### src/rtl/float_addsub_pipelined_param.sv
// float_addsub_pipelined_param: 4-stage parametrised FP add/sub, RNE, valid/ready.
// Define FLOAT_ADDSUB_FTZ_EN to flush subnormal inputs and results to zero.
module float_addsub_pipelined_param #(
  parameter int EXP_W = 5,
  parameter int MAN_W = 10
) (
  input  logic                   clk,
  input  logic                   rst,
  input  logic                   valid_in,
  output logic                   ready_in,
  input  logic                   op,
  input  logic [EXP_W+MAN_W:0]   num1,
  input  logic [EXP_W+MAN_W:0]   num2,
  output logic                   valid_out,
  input  logic                   ready_out,
  output logic [EXP_W+MAN_W:0]   result,
  output logic                   overflow,
  output logic                   zero,
  output logic                   NaN,
  output logic                   precisionLost
);

  localparam int W      = 1 + EXP_W + MAN_W;
  localparam int MW     = MAN_W + 1;
  localparam int GW     = MAN_W + 4;
  localparam int SW     = MAN_W + 5;
  localparam int TW     = MW + GW - 1;
  localparam int AW     = $clog2(MAN_W + 4);
  localparam int LW     = $clog2(GW + 1);
  localparam int EMAX_I = (2 ** EXP_W) - 1;

  localparam logic [EXP_W-1:0] EMAX = '1;
  localparam logic [MAN_W-1:0] MZ   = '0;
  localparam logic [W-1:0] QNAN =
    {1'b0, EMAX, 1'b1, {(MAN_W-1){1'b0}}};

  typedef struct packed {
    logic             s;
    logic [EXP_W-1:0] e;
    logic [MW-1:0]    m;
    logic             nan;
    logic             inf;
  } unp_t;

  typedef struct packed {
    logic             vld;
    logic             sa;
    logic             sb;
    logic [EXP_W-1:0] ea;
    logic [EXP_W-1:0] eb;
    logic [MW-1:0]    ma;
    logic [MW-1:0]    mb;
    logic             nan;
    logic             inf;
    logic             inf_s;
  } s1_t;

  typedef struct packed {
    logic             vld;
    logic             sa;
    logic             sub;
    logic             zs;
    logic [EXP_W-1:0] ea;
    logic [GW-1:0]    a;
    logic [GW-1:0]    b;
    logic             nan;
    logic             inf;
    logic             inf_s;
  } s2_t;

  typedef struct packed {
    logic             vld;
    logic             sa;
    logic             zs;
    logic [EXP_W-1:0] ea;
    logic [SW-1:0]    sum;
    logic [LW-1:0]    lz;
    logic             nan;
    logic             inf;
    logic             inf_s;
  } s3_t;

  function automatic unp_t unpack(
    input logic [W-1:0] x,
    input logic         flip
  );
    unp_t             u;
    logic [EXP_W-1:0] ex;
    logic [MAN_W-1:0] fr;
    ex    = x[W-2:MAN_W];
    fr    = x[MAN_W-1:0];
    u.s   = x[W-1] ^ flip;
    u.nan = (ex == EMAX) && (fr != '0);
    u.inf = (ex == EMAX) && (fr == '0);
`ifdef FLOAT_ADDSUB_FTZ_EN
    if (ex == '0) fr = '0;
`endif
    u.e = (ex == '0) ? EXP_W'(1) : ex;
    u.m = {ex != '0, fr};
    return u;
  endfunction

  logic stall;
  s1_t  s1_d, s1_q;
  s2_t  s2_d, s2_q;
  s3_t  s3_d, s3_q;

  assign stall    = valid_out & ~ready_out;
  assign ready_in = ~stall;

  // stage 1: unpack, classify, order by magnitude
  unp_t ua, ub;
  logic swap;

  always_comb begin
    ua   = unpack(num1, 1'b0);
    ub   = unpack(num2, op);
    swap = {ub.e, ub.m} > {ua.e, ua.m};
    s1_d       = '0;
    s1_d.vld   = valid_in;
    s1_d.nan   = ua.nan | ub.nan |
                 (ua.inf & ub.inf & (ua.s ^ ub.s));
    s1_d.inf   = ua.inf | ub.inf;
    s1_d.inf_s = ua.inf ? ua.s : ub.s;
    s1_d.sa    = swap ? ub.s : ua.s;
    s1_d.sb    = swap ? ua.s : ub.s;
    s1_d.ea    = swap ? ub.e : ua.e;
    s1_d.eb    = swap ? ua.e : ub.e;
    s1_d.ma    = swap ? ub.m : ua.m;
    s1_d.mb    = swap ? ua.m : ub.m;
  end

  // stage 2: align B with guard/round/sticky
  int            diff;
  logic [AW-1:0] sh;
  logic [TW-1:0] wide;

  always_comb begin
    diff = int'(s1_q.ea) - int'(s1_q.eb);
    sh   = (diff >= MAN_W + 3) ?
           AW'(MAN_W + 3) : AW'(diff);
    wide = {s1_q.mb, {(GW-1){1'b0}}} >> sh;
    s2_d       = '0;
    s2_d.vld   = s1_q.vld;
    s2_d.sa    = s1_q.sa;
    s2_d.sub   = s1_q.sa ^ s1_q.sb;
    s2_d.zs    = s1_q.sa & s1_q.sb;
    s2_d.ea    = s1_q.ea;
    s2_d.a     = {s1_q.ma, 3'b000};
    s2_d.b     = {wide[TW-1 -: GW-1], |wide[MW-1:0]};
    s2_d.nan   = s1_q.nan;
    s2_d.inf   = s1_q.inf;
    s2_d.inf_s = s1_q.inf_s;
  end

  // stage 3: magnitude add/sub and leading-zero count
  logic [SW-1:0] sum;
  logic [LW-1:0] lz;

  always_comb begin
    sum = s2_q.sub ?
          ({1'b0, s2_q.a} - {1'b0, s2_q.b}) :
          ({1'b0, s2_q.a} + {1'b0, s2_q.b});
    lz = LW'(GW);
    for (int i = 0; i < GW; i++)
      if (sum[i]) lz = LW'(GW - 1 - i);
    s3_d       = '0;
    s3_d.vld   = s2_q.vld;
    s3_d.sa    = s2_q.sa;
    s3_d.zs    = s2_q.zs;
    s3_d.ea    = s2_q.ea;
    s3_d.sum   = sum;
    s3_d.lz    = lz;
    s3_d.nan   = s2_q.nan;
    s3_d.inf   = s2_q.inf;
    s3_d.inf_s = s2_q.inf_s;
  end

  always_ff @(posedge clk or posedge rst) begin
    if (rst) begin
      s1_q <= '0;
      s2_q <= '0;
      s3_q <= '0;
    end else if (!stall) begin
      s1_q <= s1_d;
      s2_q <= s2_d;
      s3_q <= s3_d;
    end
  end

  // stage 4: normalise, round, pack, flag
  int            lim, lz_i, ls_i, e_i;
  logic [GW-1:0] n;
  logic [MW:0]   mr;
  logic          g, r, s, inc, flush, fin, sum_z;
  logic          sel_nan, sel_inf, sel_zero;
  logic          sel_fl, sel_ov;
  logic [W-1:0]  res_d;
  logic          ovf_d, nan_d, pl_d, zero_d;

  always_comb begin
    lim   = int'(s3_q.ea) - 1;
    lz_i  = int'(s3_q.lz);
    ls_i  = 0;
    flush = 1'b0;
    if (s3_q.sum[SW-1]) begin
      n   = {s3_q.sum[SW-1:2], s3_q.sum[1] | s3_q.sum[0]};
      e_i = int'(s3_q.ea) + 1;
    end else begin
`ifdef FLOAT_ADDSUB_FTZ_EN
      ls_i  = lz_i;
      flush = lz_i > lim;
`else
      ls_i  = (lz_i > lim) ? lim : lz_i;
`endif
      n   = s3_q.sum[GW-1:0] << ls_i;
      e_i = int'(s3_q.ea) - ls_i;
    end
    g   = n[2];
    r   = n[1];
    s   = n[0];
    inc = g & (r | s | n[3]);
    mr  = {1'b0, n[GW-1:3]} + (MW+1)'(inc);
    if (mr[MW]) begin
      mr  = mr >> 1;
      e_i = e_i + 1;
    end

    sum_z    = s3_q.sum == '0;
    fin      = ~s3_q.nan & ~s3_q.inf;
    sel_nan  = s3_q.nan;
    sel_inf  = s3_q.inf & ~s3_q.nan;
    sel_zero = fin & sum_z;
    sel_fl   = fin & ~sum_z & flush;
    sel_ov   = fin & ~sum_z & ~flush & (e_i >= EMAX_I);

    res_d = '0;
    ovf_d = 1'b0;
    nan_d = 1'b0;
    pl_d  = 1'b0;
    unique case (1'b1)
      sel_nan: begin
        res_d = QNAN;
        nan_d = 1'b1;
      end
      sel_inf:  res_d = {s3_q.inf_s, EMAX, MZ};
      sel_zero: res_d = {s3_q.zs, {(W-1){1'b0}}};
      sel_fl: begin
        res_d = {s3_q.sa, {(W-1){1'b0}}};
        pl_d  = 1'b1;
      end
      sel_ov: begin
        res_d = {s3_q.sa, EMAX, MZ};
        ovf_d = 1'b1;
        pl_d  = 1'b1;
      end
      default: begin
        res_d = {s3_q.sa,
                 mr[MW-1] ? e_i[EXP_W-1:0] : {EXP_W{1'b0}},
                 mr[MAN_W-1:0]};
        pl_d  = g | r | s;
      end
    endcase
    zero_d = res_d[W-2:0] == '0;
  end

  always_ff @(posedge clk or posedge rst) begin
    if (rst) begin
      valid_out     <= 1'b0;
      result        <= '0;
      overflow      <= 1'b0;
      zero          <= 1'b0;
      NaN           <= 1'b0;
      precisionLost <= 1'b0;
    end else if (!stall) begin
      valid_out <= s3_q.vld;
      if (s3_q.vld) begin
        result        <= res_d;
        overflow      <= ovf_d;
        zero          <= zero_d;
        NaN           <= nan_d;
        precisionLost <= pl_d;
      end
    end
  end

endmodule

### config.mk
export PLATFORM = asap7
export DESIGN_NAME = float_addsub_pipelined_param
export DESIGN_NICKNAME = d
export VERILOG_FILES = /design/src/rtl/float_addsub_pipelined_param.sv
export SDC_FILE = /design/constraint.sdc
export NUM_CORES = 1
export LEC_CHECK = 0
export BUFFER_PORTS_ARGS = -buffer_cell BUFx2_ASAP7_75t_R
export CELL_PAD_IN_SITES_DETAIL_PLACEMENT = 1
export CELL_PAD_IN_SITES_GLOBAL_PLACEMENT = 2
export CORE_ASPECT_RATIO = 0.9
export CORE_MARGIN = 2
export CORE_UTILIZATION = 35
export CORNER = TC
export CTS_CLUSTER_DIAMETER = 50
export DETAILED_ROUTE_END_ITERATION = 10
export PLACE_DENSITY = 0.85
export SLEW_MARGIN = 5
export SYNTH_ARGS = -nofsm -noshare
export SYNTH_HDL_FRONTEND = slang
export SYNTH_SLANG_ARGS = --single-unit
### constraint.sdc
# times in ps, capacitances in fF
create_clock -name clk -period 703 [get_ports clk]
set_input_delay 105.45 -clock clk [delete_from_list [all_inputs] [get_ports clk]]
set_output_delay 105.45 -clock clk [all_outputs]
set_load 0.5 [all_outputs]
==> results of run 1 <==
metal layers:
layer | track usage, % | wire (µm)
M2 | 15.7 | 1440
M3 | 13.4 | 1690
M4 | 2.01 | 233
M5 | 1.31 | 53
M6 | 0 | 0
M7 | 0 | 0
how the worst min path moves through the flow:
stage,endpoint
2_1_floorplan,precisionLost
3_3_place_gp,s3_q[28]
3_5_place_dp,s3_q[28]
4_1_cts,s1_q[0]
5_1_grt,s1_q[0]
6_report,s1_q[0]
critical path, cell delays in order, from the launching register on:
cell and delay, ps:
DFFASRHQNx1 83, BUFx3 30, OAI21x1 8, OA211x2 36
AO221x2 47, BUFx3 27, AO211x2 33, OA211x2 44
OR5x1 47, OA211x2 41, AO21x1 29, OR5x1 53
OR3x1 45, BUFx3 30, OAI21x1 28, NAND3x1 19
OA211x2 40, AO32x1 32
sequential cells by signal, indices dropped and copies added, names as in the netlist, 4 cells and up:
name	count
lz_i	4
result	16
s1_q	38
s2_q	37
s3_q	25
cells in the mapped netlist (all sizes together) (2+ instances only):
| master | number |
|---|---|
| NAND3 | 2 |
| INV | 117 |
| AO211 | 9 |
| NOR3 | 3 |
| FA | 4 |
| AOI21 | 61 |
| OA22 | 9 |
| BUF | 72 |
| AND4 | 15 |
| XNOR2 | 33 |
| MAJ | 23 |
| AOI221 | 2 |
| AND5 | 6 |
| OA31 | 4 |
| OAI21 | 28 |
| OA222 | 3 |
| OAI22 | 16 |
| NAND2 | 99 |
| OR5 | 8 |
| AO32 | 7 |
| OA21 | 58 |
| NOR2 | 35 |
| AO21 | 86 |
| OA221 | 2 |
| OR4 | 24 |
| AOI22 | 9 |
| AND2 | 62 |
| AO22 | 3 |
| OR2 | 23 |
| AO221 | 14 |
| OR3 | 52 |
| AND3 | 43 |
| DFFASRHQN | 126 |
| OA211 | 77 |
| XOR2 | 16 |
power groups by stage:
stage | registers, W | clock network [W] | logic, W
global placement | 0.000426 | 0 | 0.00137
detailed placement | 0.000428 | 0 | 0.00138
CTS | 0.000424 | 0.000287 | 0.00138
global route | 0.000428 | 0.000295 | 0.00148
finish | 0.000420 | 0.000284 | 0.00141
floorplan | 0.000401 | 0 | 0.00125
timing repair:
item	in CTS	in global routing
endpoints found under the setup margin	0	3
setup buffers	0	13
resized for setup	0	3
cell families after synthesis:
group | count (synthesis) | synth area share (%)
compound gates | 390 | 30.4
simple gates | 372 | 22.6
buf+inv | 189 | 7.29
flops | 126 | 31.8
xor+xnor | 49 | 5.23
fa+ha+maj | 27 | 2.55
other cells | 1 | 0.0291
layout make-up:
class / instances / area (µm²)
Timing Repair Buffer: 99 / 8.11
Inverter: 117 / 5.23
Clock buffer: 24 / 6.23
Sequential cell: 126 / 47.8
Fill cell: 2585 / 254
Multi-Input combinational cell: 840 / 91.7
Tap cell: 144 / 4.20
Tie cell: 126 / 5.51
Clock inverter: 5 / 0.408
metrics by stage:
| step | TNS [ps] | hold slack [ps] |
|---|---|---|
| after detailed placement | 0 | 57.3 |
| after CTS | 0 | 35.9 |
| after global routing | -1.14 | 33.8 |
| after global placement | 0 | 56.6 |
| final | 0 | 35.3 |
| after floorplan | 0 | 54.8 |
==> summary.txt, run 1 <==
Status
  • Status: finished, final reports clean

Final layout
  • Design area: 169 µm²
  • Finished Core Util: 40.0%
  • Area growth, synth to finish: 12.7%
  • Share of layout cells above drive strength 1: 34.4%
  • Most frequent cells in the layout: 126 x DFFASRHQNx1, 126 x TIEHIx1, 112 x INVx1, 99 x NAND2x1, 86 x AO21x1
  • Number of diodes: 0
  • Net count, final: 1368
  • Layout Cells excl Fill: about 1500

Route
  • Total routed wirelength: between 3000 and 4000 µm
  • First-pass DRT Iterations: 4
  • Average vias per placed instance: roughly 7.6
  • DR vias: 11200
  • DR WL/cell: 2.31 µm
  • DRC: 0
  • Count of antenna-violating nets left after detailed routing: 0
  • DRT iter0 DRCs: between 200 and 300

Power
  • Total power: 0.00211 W
  • P_int: ~0.0012 W
  • Reg power frac: about 20%
  • Maximum VDD drop: 4.92 mV
  • Pwr per Cell Area: 12500 mW/mm²
  • Lkg Pwr: 124 nW
  • Switching power: 0.000928 W
  • Clk pwr share: between 10% and 20%
  • Sw Share: 43.9%
  • Logic pwr share: 66.7%

Die
  • Area of the core: between 400 and 500 µm²
  • Die Wd: 25.8 µm
  • I/O Pins: 59
  • Starting Density: 35.5%
  • Std-Cell Rows: 72
  • Die Height: 23.6 µm
  • Overall die area: slightly above 600 µm²

STA
  • Crit share post-route: 97.6%
  • Worst Max-Slew Pin Slew: roughly 260 ps
  • Final Hold Viols: 0
  • Final Max Tran Viols: 0
  • Peak Freq: 1460 MHz
  • Final setup margin: 16.8 ps
  • Setup-failing EPs final: 0
  • Fin crit period: 686 ps
  • Slew headroom: 17.2%
  • Clock Skew: 9.58 ps

Place
  • Placed Cells incl. Taps: about 1400
  • Post-Place Cell Area: about 160 µm²
  • Setup slack at placement: between 6 and 7 ps
  • DP HPWL: 2620 µm
  • Gpl congestion: approximately 0.57
  • Port-buffer cells: 58

CTS
  • Total CTS buffers: 17
  • Clock slew at reported path FFs: between 10 and 15 ps
  • Hold_buf cts: 0
  • Number of H-tree levels: 4
  • Max clock buf depth: 2
  • CTS tree: built
  • Clock Sinks: approximately 130
  • Skew-Pair Late Insertion Delay: 84 ps
  • Clk root buf: BUFx8

Critical path
  • Worst EP arrival: around 760 ps
  • Required @ worst endpoint: slightly below 800 ps
  • Critical path peak fanout: 8
  • FF-to-FF path depth: 17
  • Reg2reg end: zero
  • Setup CP Type: register to register
  • Type of origin of the critical path: register
  • Reg2reg start: s3_q[24]
  • Critical Path Start: s3_q[24]
  • R2R setup slack: 17 ps
  • Setup crit end kind: register
  • Worst Setup EP: zero

Global routing
  • All-layer global routing usage: under 10%
  • Vias in the first global route: 10300
  • Grt total ovfl: 0
  • First-pass GRT wire length: 5420 µm
  • Largest net degree at the start of global routing: 90

Synthesis
  • Mapped Cells: 1154
  • Top cells by area, synth: DFFASRHQNx1 32%, OA211x2 6.0%, NAND2x1 5.8%, AO21x1 5.0%, AOI21x1 4.7%
  • Synth async-reset ratio: 100%
  • Most common flop cell mapped by yosys: DFFASRHQNx1
  • Post-synthesis sequential area ratio: 31.8%
  • Synth Area per Inst: 0.130 µm²
  • YS warnings: 1
  • Yosys reg bits: 126
  • Share of the synthesized area in the top cell type: 31.8%
  • Netlist cell types: 45
  • Largest area contributor in the netlist: DFFASRHQNx1
  • Cell area after synthesis: ~150 µm²

Run
  • Number of max-cap violations: 0

Worst hold path
  • Hold/Removal Path Class: primary input to asynchronous set/reset pin
Power figures use the tool's default switching activity.
==> inputs of run 2 (changes only) <==
--- a/config.mk
+++ b/config.mk
@@ -6,6 +6,7 @@
 export NUM_CORES = 1
 export LEC_CHECK = 0
 export BUFFER_PORTS_ARGS = -buffer_cell BUFx2_ASAP7_75t_R
+export CAP_MARGIN = 20
 export CELL_PAD_IN_SITES_DETAIL_PLACEMENT = 1
 export CELL_PAD_IN_SITES_GLOBAL_PLACEMENT = 2
 export CORE_ASPECT_RATIO = 0.9
@@ -14,7 +15,7 @@
 export CORNER = TC
 export CTS_CLUSTER_DIAMETER = 50
 export DETAILED_ROUTE_END_ITERATION = 10
-export PLACE_DENSITY = 0.85
+export PLACE_DENSITY_LB_ADDON = 0.1
 export SLEW_MARGIN = 5
 export SYNTH_ARGS = -nofsm -noshare
 export SYNTH_HDL_FRONTEND = slang
==> constraint.sdc (replaced) <==
# times in ps, capacitances in fF
create_clock -name clk -period 665 [get_ports clk]
set_input_delay 99.75 -clock clk [delete_from_list [all_inputs] [get_ports clk]]
set_output_delay 99.75 -clock clk [all_outputs]
set_load 0.5 [all_outputs]
==> run 2 against run 1 <==
Final cell count increased by 1.8%. Design area rose by 1.8%. Wire length grew 15%. Critical path type unchanged. Largest cell class unchanged.
==> summary.txt, run 2 (same netlist as run 1, synthesis figures left out) <==
Die
  • Die Height: 23.6 µm (unchanged)
  • Std-Cell Rows: 72 (unchanged)
  • Starting Density: 35.5% (unchanged)
  • Overall die area: 611 µm² (unchanged)
  • Area of the core: 423 µm² (unchanged)
  • Die Wd: 25.8 µm (unchanged)
  • I/O Pins: 59 (unchanged)

Global routing
  • Largest net degree at the start of global routing: 95 (+5.6%)
  • All-layer global routing usage: 7.59% (+0.91 points)
  • First-pass GRT wire length: 5950 µm (+9.9%)
  • M4 usage: 2.18% (+0.17 points)
  • Grt total ovfl: 0 (unchanged)
  • Vias in the first global route: 10400 (+0.38%)
  • Global route hottest layer: M2
  • GR Util M2: 19.7% (+4.0 points)
  • M3 Use GR: 13.5% (+0.077 points)

Route
  • Total routed wirelength: 3920 µm (+15%)
  • DR WL/cell: 2.60 µm (+13%)
  • DR vias: 11600 (+3.6%)
  • First-pass DRT Iterations: 4 (unchanged)
  • Average vias per placed instance: 7.72 (+1.7%)
  • DRC: 0 (unchanged)
  • Count of antenna-violating nets left after detailed routing: 0 (unchanged)
  • DRT iter0 DRCs: 289 (-3.3%)

Worst hold path
  • Hold/Removal Path Class: primary input to asynchronous set/reset pin

CTS
  • Hold_buf cts: 0 (unchanged)
  • Clock Sinks: 126 (unchanged)
  • Max clock buf depth: 2 (unchanged)
  • Clock slew at reported path FFs: 12 ps (about the same)
  • Clk root buf: BUFx8
  • Total CTS buffers: 17 (unchanged)
  • Number of H-tree levels: 4 (unchanged)
  • CTS tree: built
  • Skew-Pair Late Insertion Delay: 81 ps (-3 ps)

Place
  • DP HPWL: 2950 µm (+13%)
  • Placed Cells incl. Taps: 1449 (+0.84%)
  • Port-buffer cells: 58 (unchanged)
  • Gpl congestion: 0.580 (+1.0%)

Final layout
  • Max FFs per register: 38 (unchanged)
  • Fill count: 2669 (+3.2%)
  • Most frequent cells in the layout: 126 x DFFASRHQNx1, 126 x TIEHIx1, 112 x INVx1, 98 x NAND2x1, 86 x AO21x1
  • Area growth, synth to finish: 14.7%
  • Share of layout cells above drive strength 1: 35.6% (+1.2 points)
  • Largest regs: s1_q: 38 flops, s2_q: 37 flops, s3_q: 25 flops
  • Number of diodes: 0 (unchanged)
  • Most flops, register: s1_q
  • Layout Cells excl Fill: 1508 (+1.8%)
  • Net count, final: 1392 (+1.8%)

STA
  • Worst Max-Slew Pin Slew: 281 ps (+16.5 ps)
  • Clock Skew: 7.60 ps (-1.98 ps)
  • Fin crit period: 657 ps (-29.3 ps)
  • Peak Freq: 1520 MHz (+4.5%)
  • Crit share post-route: 98.8% (+1.2 points)
  • Final hold slack: 42.1 ps (+6.74 ps)
  • RSZ-0062 raised after global routing: true
  • Slew headroom: 12.0% (-5.2 points)
  • Setup-failing EPs final: 0 (unchanged)
  • Final Hold Viols: 0 (unchanged)
  • Final Max Tran Viols: 0 (unchanged)

Run
  • Number of max-cap violations: 0 (unchanged)

Critical path
  • CP peak stage delay: 71 ps (-11 ps)
  • Worst EP arrival: 726 ps (-30 ps)
  • Required @ worst endpoint: 734 ps (-39 ps)
  • Reg2reg start: s3_q[24]
  • Type of origin of the critical path: register
  • Setup CP Type: register to register
  • Critical path peak fanout: 7 (-1)
  • Critical Path Start: s3_q[24]
  • Crit-path slowest cell: DFFASRHQNx1
  • Worst path cell trace: BUFx3 > OAI21x1 > OA211x2 > AO221x1 > BUFx3 > AO211x2 > BUFx3 > OA211x2 > OA31x2 > OR3x1 > AO33x2 > OR5x1 > OR3x1 > BUFx3 > NOR2x1 > XNOR2x2 > OA211x2 > AO32x1
  • Setup crit end kind: register
  • Most used cell, CP: BUFx3

Power
  • Switching power: 0.00103 W (+11%)
  • Reg power frac: 19.2% (-0.7 points)
  • Maximum VDD drop: 5.50 mV (+12%)
  • Sw Share: 44.2% (+0.24 points)
  • Logic pwr share: 67.1% (+0.4 points)
  • Pwr per Cell Area: 13500 mW/mm² (+7.9%)
  • P_int: 0.00130 W (+9.4%)
  • Lkg Pwr: 130 nW (+4.7%)
  • Total power: 0.00232 W (+9.9%)
  • Clk pwr share: 13.7% (+0.3 points)

Status
  • Status: finished, final reports clean
[run 2: changes by cell type in the layout (fill, tap and decap cells not counted), sizes merged]
cell   change
BUF       +22
OA21       -1
OAI21      +1
INV        +5
[run 2: worst paths after layout]
path,to,slack [ps],depth (start not counted)
max reg2reg,zero,8,18
min,s2_q[34],42,2
max,zero,8,18
min in group clk,s1_q[37],43,2
min reg2reg,s3_q[28],57,1
max in group asynchronous,s2_q[11],444,3
[run 2: power by group through the flow]
stage	Sequential, W	Clock [W]	Combinational [W]
2_1_floorplan	0.000424	0	0.00133
3_3_place_gp	0.000454	0	0.00150
3_5_place_dp	0.000454	0	0.00150
4_1_cts	0.000448	0.000324	0.00152
5_1_grt	0.000455	0.000333	0.00164
6_report	0.000446	0.000319	0.00156
[run 2: final cells by class]
type	instances	area, µm²	area share [%]
Multi-Input combinational cell	840	91.8	53.3
Sequential cell	126	47.8	27.7
Timing Repair Buffer	123	10.6	6.14
Clock buffer	22	6.17	3.58
Tie cell	126	5.51	3.20
Inverter	117	5.26	3.06
Tap cell	144	4.20	2.44
Clock inverter	10	0.933	0.542
[run 2: repair_timing]
| item | CTS | global route |
|---|---|---|
| setup endpoints to repair | 9 | 9 |
| setup buffers | 8 | 17 |
| resized for setup | 0 | 9 |
| cloned | 1 | 1 |
| pin swaps | 6 | 18 |
[run 2: critical path, delay by kind of cell (launching register included)]
family	cells	cell delay, ps
AO/OA/AOI/OAI	9	284
flip-flops	1	71
AND/OR/NAND/NOR	4	141
buffers and inverters	4	107
XOR/XNOR	1	38
[run 2: per-stage QoR]
stage / cell area, µm² / util, % / TNS [ps] / setup WS, ps
CTS: 170 / 40.2 / 0 / 0.668
finish: 172 / 40.7 / 0 / 8.07
global placement: 162 / 38.3 / -11.7 / -6.29
global route: 172 / 40.7 / -5.82 / -3.77
detailed placement: 162 / 38.3 / -45.4 / -15.7
floorplan: 156 / - / -3.85 / -3.85
[run 2: layer usage]
metal | routed length, µm | vias up
M1 | - | 4369
M2 | 1840 | 6739
M3 | 1750 | 469
M4 | 254 | 62
M5 | 83 | 0
M6 | 0 | 0
M7 | 0 | -
==> inputs of run 3 (changes only) <==
--- a/config.mk
+++ b/config.mk
@@ -5,7 +5,6 @@
 export SDC_FILE = /design/constraint.sdc
 export NUM_CORES = 1
 export LEC_CHECK = 0
-export BUFFER_PORTS_ARGS = -buffer_cell BUFx2_ASAP7_75t_R
 export CAP_MARGIN = 20
 export CELL_PAD_IN_SITES_DETAIL_PLACEMENT = 1
 export CELL_PAD_IN_SITES_GLOBAL_PLACEMENT = 2
@@ -15,7 +14,8 @@
 export CORNER = TC
 export CTS_CLUSTER_DIAMETER = 50
 export DETAILED_ROUTE_END_ITERATION = 10
-export PLACE_DENSITY_LB_ADDON = 0.1
+export DONT_BUFFER_PORTS = 1
+export PLACE_DENSITY_LB_ADDON = 0.3
 export SLEW_MARGIN = 5
 export SYNTH_ARGS = -nofsm -noshare
 export SYNTH_HDL_FRONTEND = slang
==> run 3 against run 2 <==
Utilization fell by 0.95 points. Global-route usage shrank 0.60 points. Setup slack improved by 5.1 ps. Sequential power is essentially flat. Wire length decreased by 7.6%.
==> summary.txt, run 3 (same netlist as run 1, synthesis figures left out) <==
Route
  • Count of antenna-violating nets left after detailed routing: 0 (unchanged)
  • DRT iter0 DRCs: 270 (-6.6%)
  • DRC: 0 (unchanged)
  • First-pass DRT Iterations: 4 (unchanged)
  • DR WL/cell: 2.50 µm (-3.9%)
  • Average vias per placed instance: 7.74 (+0.22%)
  • DR vias: 11200 (-3.6%)
  • Total routed wirelength: 3620 µm (-7.6%)

STA
  • Final Max Tran Viols: 0 (unchanged)
  • Peak Freq: 1530 MHz (+0.78%)
  • Setup-failing EPs final: 0 (unchanged)
  • Fin crit period: 652 ps (-5.07 ps)
  • Final Hold Viols: 0 (unchanged)
  • RSZ-0062 raised after global routing: true
  • Clock Skew: 11.3 ps (+3.74 ps)
  • Worst Max-Slew Pin Slew: 266 ps (-15.2 ps)
  • Slew headroom: 16.8% (+4.8 points)
  • Crit share post-route: 98.0% (-0.76 points)
  • Final hold slack: 24.8 ps (-17.2 ps)

Critical path
  • Reg2reg start: s3_q[23]
  • Required @ worst endpoint: 735 ps (about the same)
  • CP peak stage delay: 54 ps (-17 ps)
  • Critical path peak fanout: 16 (+9)
  • Reg2reg end: zero
  • Worst path cell trace: BUFx3 > AND4x2 > OA22x2 > OA211x2 > AOI21x1 > BUFx6f > OA21x2 > OR5x1 > AO21x1 > AO33x2 > OR5x1 > OR3x1 > BUFx3 > NOR2x1 > XNOR2x2 > OA211x2 > AO32x1
  • FF-to-FF path depth: 17 (-1)
  • Worst EP arrival: 722 ps (-4 ps)
  • Crit-path slowest cell: OR5x1
  • Type of origin of the critical path: register
  • Setup crit end kind: register
  • Setup CP Type: register to register
  • R2R setup slack: 13 ps (+5 ps)

Final layout
  • Share of layout cells above drive strength 1: 33.0% (-2.7 points)
  • Layout Cells excl Fill: 1451 (-3.8%)
  • Number of diodes: 0 (unchanged)
  • Most flops, register: s1_q
  • Net count, final: 1335 (-4.1%)
  • Max FFs per register: 38 (unchanged)
  • Design area: 168 µm² (-2.3%)
  • Largest regs: s1_q: 38 flops, s2_q: 37 flops, s3_q: 25 flops
  • Area growth, synth to finish: 12.1%
  • Most frequent cells in the layout: 126 x DFFASRHQNx1, 126 x TIEHIx1, 111 x INVx1, 98 x NAND2x1, 85 x AO21x1

CTS
  • Number of H-tree levels: 4 (unchanged)
  • Clk root buf: BUFx8
  • Clock slew at reported path FFs: 12 ps (about the same)
  • Clock Sinks: 126 (unchanged)
  • Max clock buf depth: 2 (unchanged)
  • Skew-Pair Late Insertion Delay: 82 ps (about the same)
  • CTS tree: built
  • Total CTS buffers: 17 (unchanged)

Global routing
  • Vias in the first global route: 10200 (-2.1%)
  • First-pass GRT wire length: 5560 µm (-6.6%)
  • All-layer global routing usage: 7.00% (-0.60 points)
  • Grt total ovfl: 0 (unchanged)
  • Largest net degree at the start of global routing: 92 (-3.2%)

Place
  • Gpl congestion: 0.562 (-3.1%)
  • Placed Cells incl. Taps: 1394 (-3.8%)
  • Port-buffer cells: 0 (-100%)
  • Post-Place Cell Area: 158 µm² (-2.5%)
  • DP HPWL: 2770 µm (-6.2%)

Die
  • I/O Pins: 59 (unchanged)
  • Std-Cell Rows: 72 (unchanged)
  • Die Height: 23.6 µm (unchanged)
  • Die Wd: 25.8 µm (unchanged)
  • Area of the core: 423 µm² (unchanged)
  • Overall die area: 611 µm² (unchanged)
  • Starting Density: 35.5% (unchanged)

Power
  • Maximum VDD drop: 6.07 mV (+11%)
  • Lkg Pwr: 124 nW (-4.2%)
  • Pwr per Cell Area: 13700 mW/mm² (+1.6%)
  • Logic pwr share: 66.6% (-0.5 points)
  • P_int: 0.00130 W (about the same)
  • Sw Share: 43.7% (-0.47 points)
  • Total power: 0.00230 W (-0.79%)
  • Clk pwr share: 14.1% (+0.4 points)
  • Switching power: 0.00101 W (-1.8%)
  • Reg power frac: 19.4% (+0.2 points)

Worst hold path
  • Hold/Removal Path Class: primary input to asynchronous set/reset pin

Run
  • Number of max-cap violations: 0 (unchanged)

Status
  • Status: finished, final reports clean
## run 3: cell count changes in the layout (fill, tap and decap cells not counted), sizes merged
cell	before	now
OAI21	29	28
INV	127	124
CKINVDC	0	2
BUF	145	91
OA21	59	58
## run 3: how the worst max path moves through the flow
stage	start	endpoint	cells past startpoint
after floorplan	s3_q[23]	zero	22
after global placement	s3_q[23]	zero	19
after detailed placement	s3_q[23]	zero	19
after CTS	s3_q[23]	zero	19
after global routing	s3_q[23]	result[11]	17
final	s3_q[23]	zero	17
## run 3: metrics by stage
step / util (%) / setup WS [ps] / TNS [ps]
final: 39.8 / 13.1 / 0
after global routing: 39.8 / -5.19 / -10.4
after CTS: 39.3 / 0.699 / 0
after detailed placement: 37.4 / -5.60 / -7.00
after global placement: 37.4 / 4.92 / 0
after floorplan: - / -3.85 / -3.85
## run 3: final cells by class
cell class,instances,area [µm²]
Sequential cell,126,47.8
Multi-Input combinational cell,838,91.4
Fill cell,2542,255
Inverter,117,5.26
Clock buffer,23,6.42
Tie cell,126,5.51
Timing Repair Buffer,68,6.36
Clock inverter,9,1.27
Tap cell,144,4.20
## run 3: critical path, delay by kind of cell, from the launching register on
kind            cells  cell delay (ps)
compound gates      8              259
flops               1               54
simple gates        5              201
xor+xnor            1               38
buf+inv             3               81
## run 3: what timing repair did
action | CTS | global route
gates resized for setup | 0 | 8
setup buffers | 5 | 20
pin swaps | 2 | 30
setup endpoints to repair | 3 | 11
endpoints found under the hold margin | 0 | 0
hold buffers | 0 | 0
## run 3: per-layer routing
metal / GRT usage (%) / part of all wire [%] / routed length (µm)
M2: 17.3 / 44 / 1600
M3: 13.6 / 48 / 1740
M4: 1.97 / 6.4 / 231
M5: 1.23 / 1.5 / 54
M6: 0 / 0 / 0
M7: 0 / 0 / 0
## run 3: power by group through the flow
stage               clock [W]  sequential [W]  combinational (W)
floorplan                   0        0.000424            0.00133
global placement            0        0.000454            0.00147
detailed placement          0        0.000455            0.00148
CTS                  0.000328        0.000449            0.00149
global route         0.000336        0.000454            0.00161
finish               0.000324        0.000446            0.00153
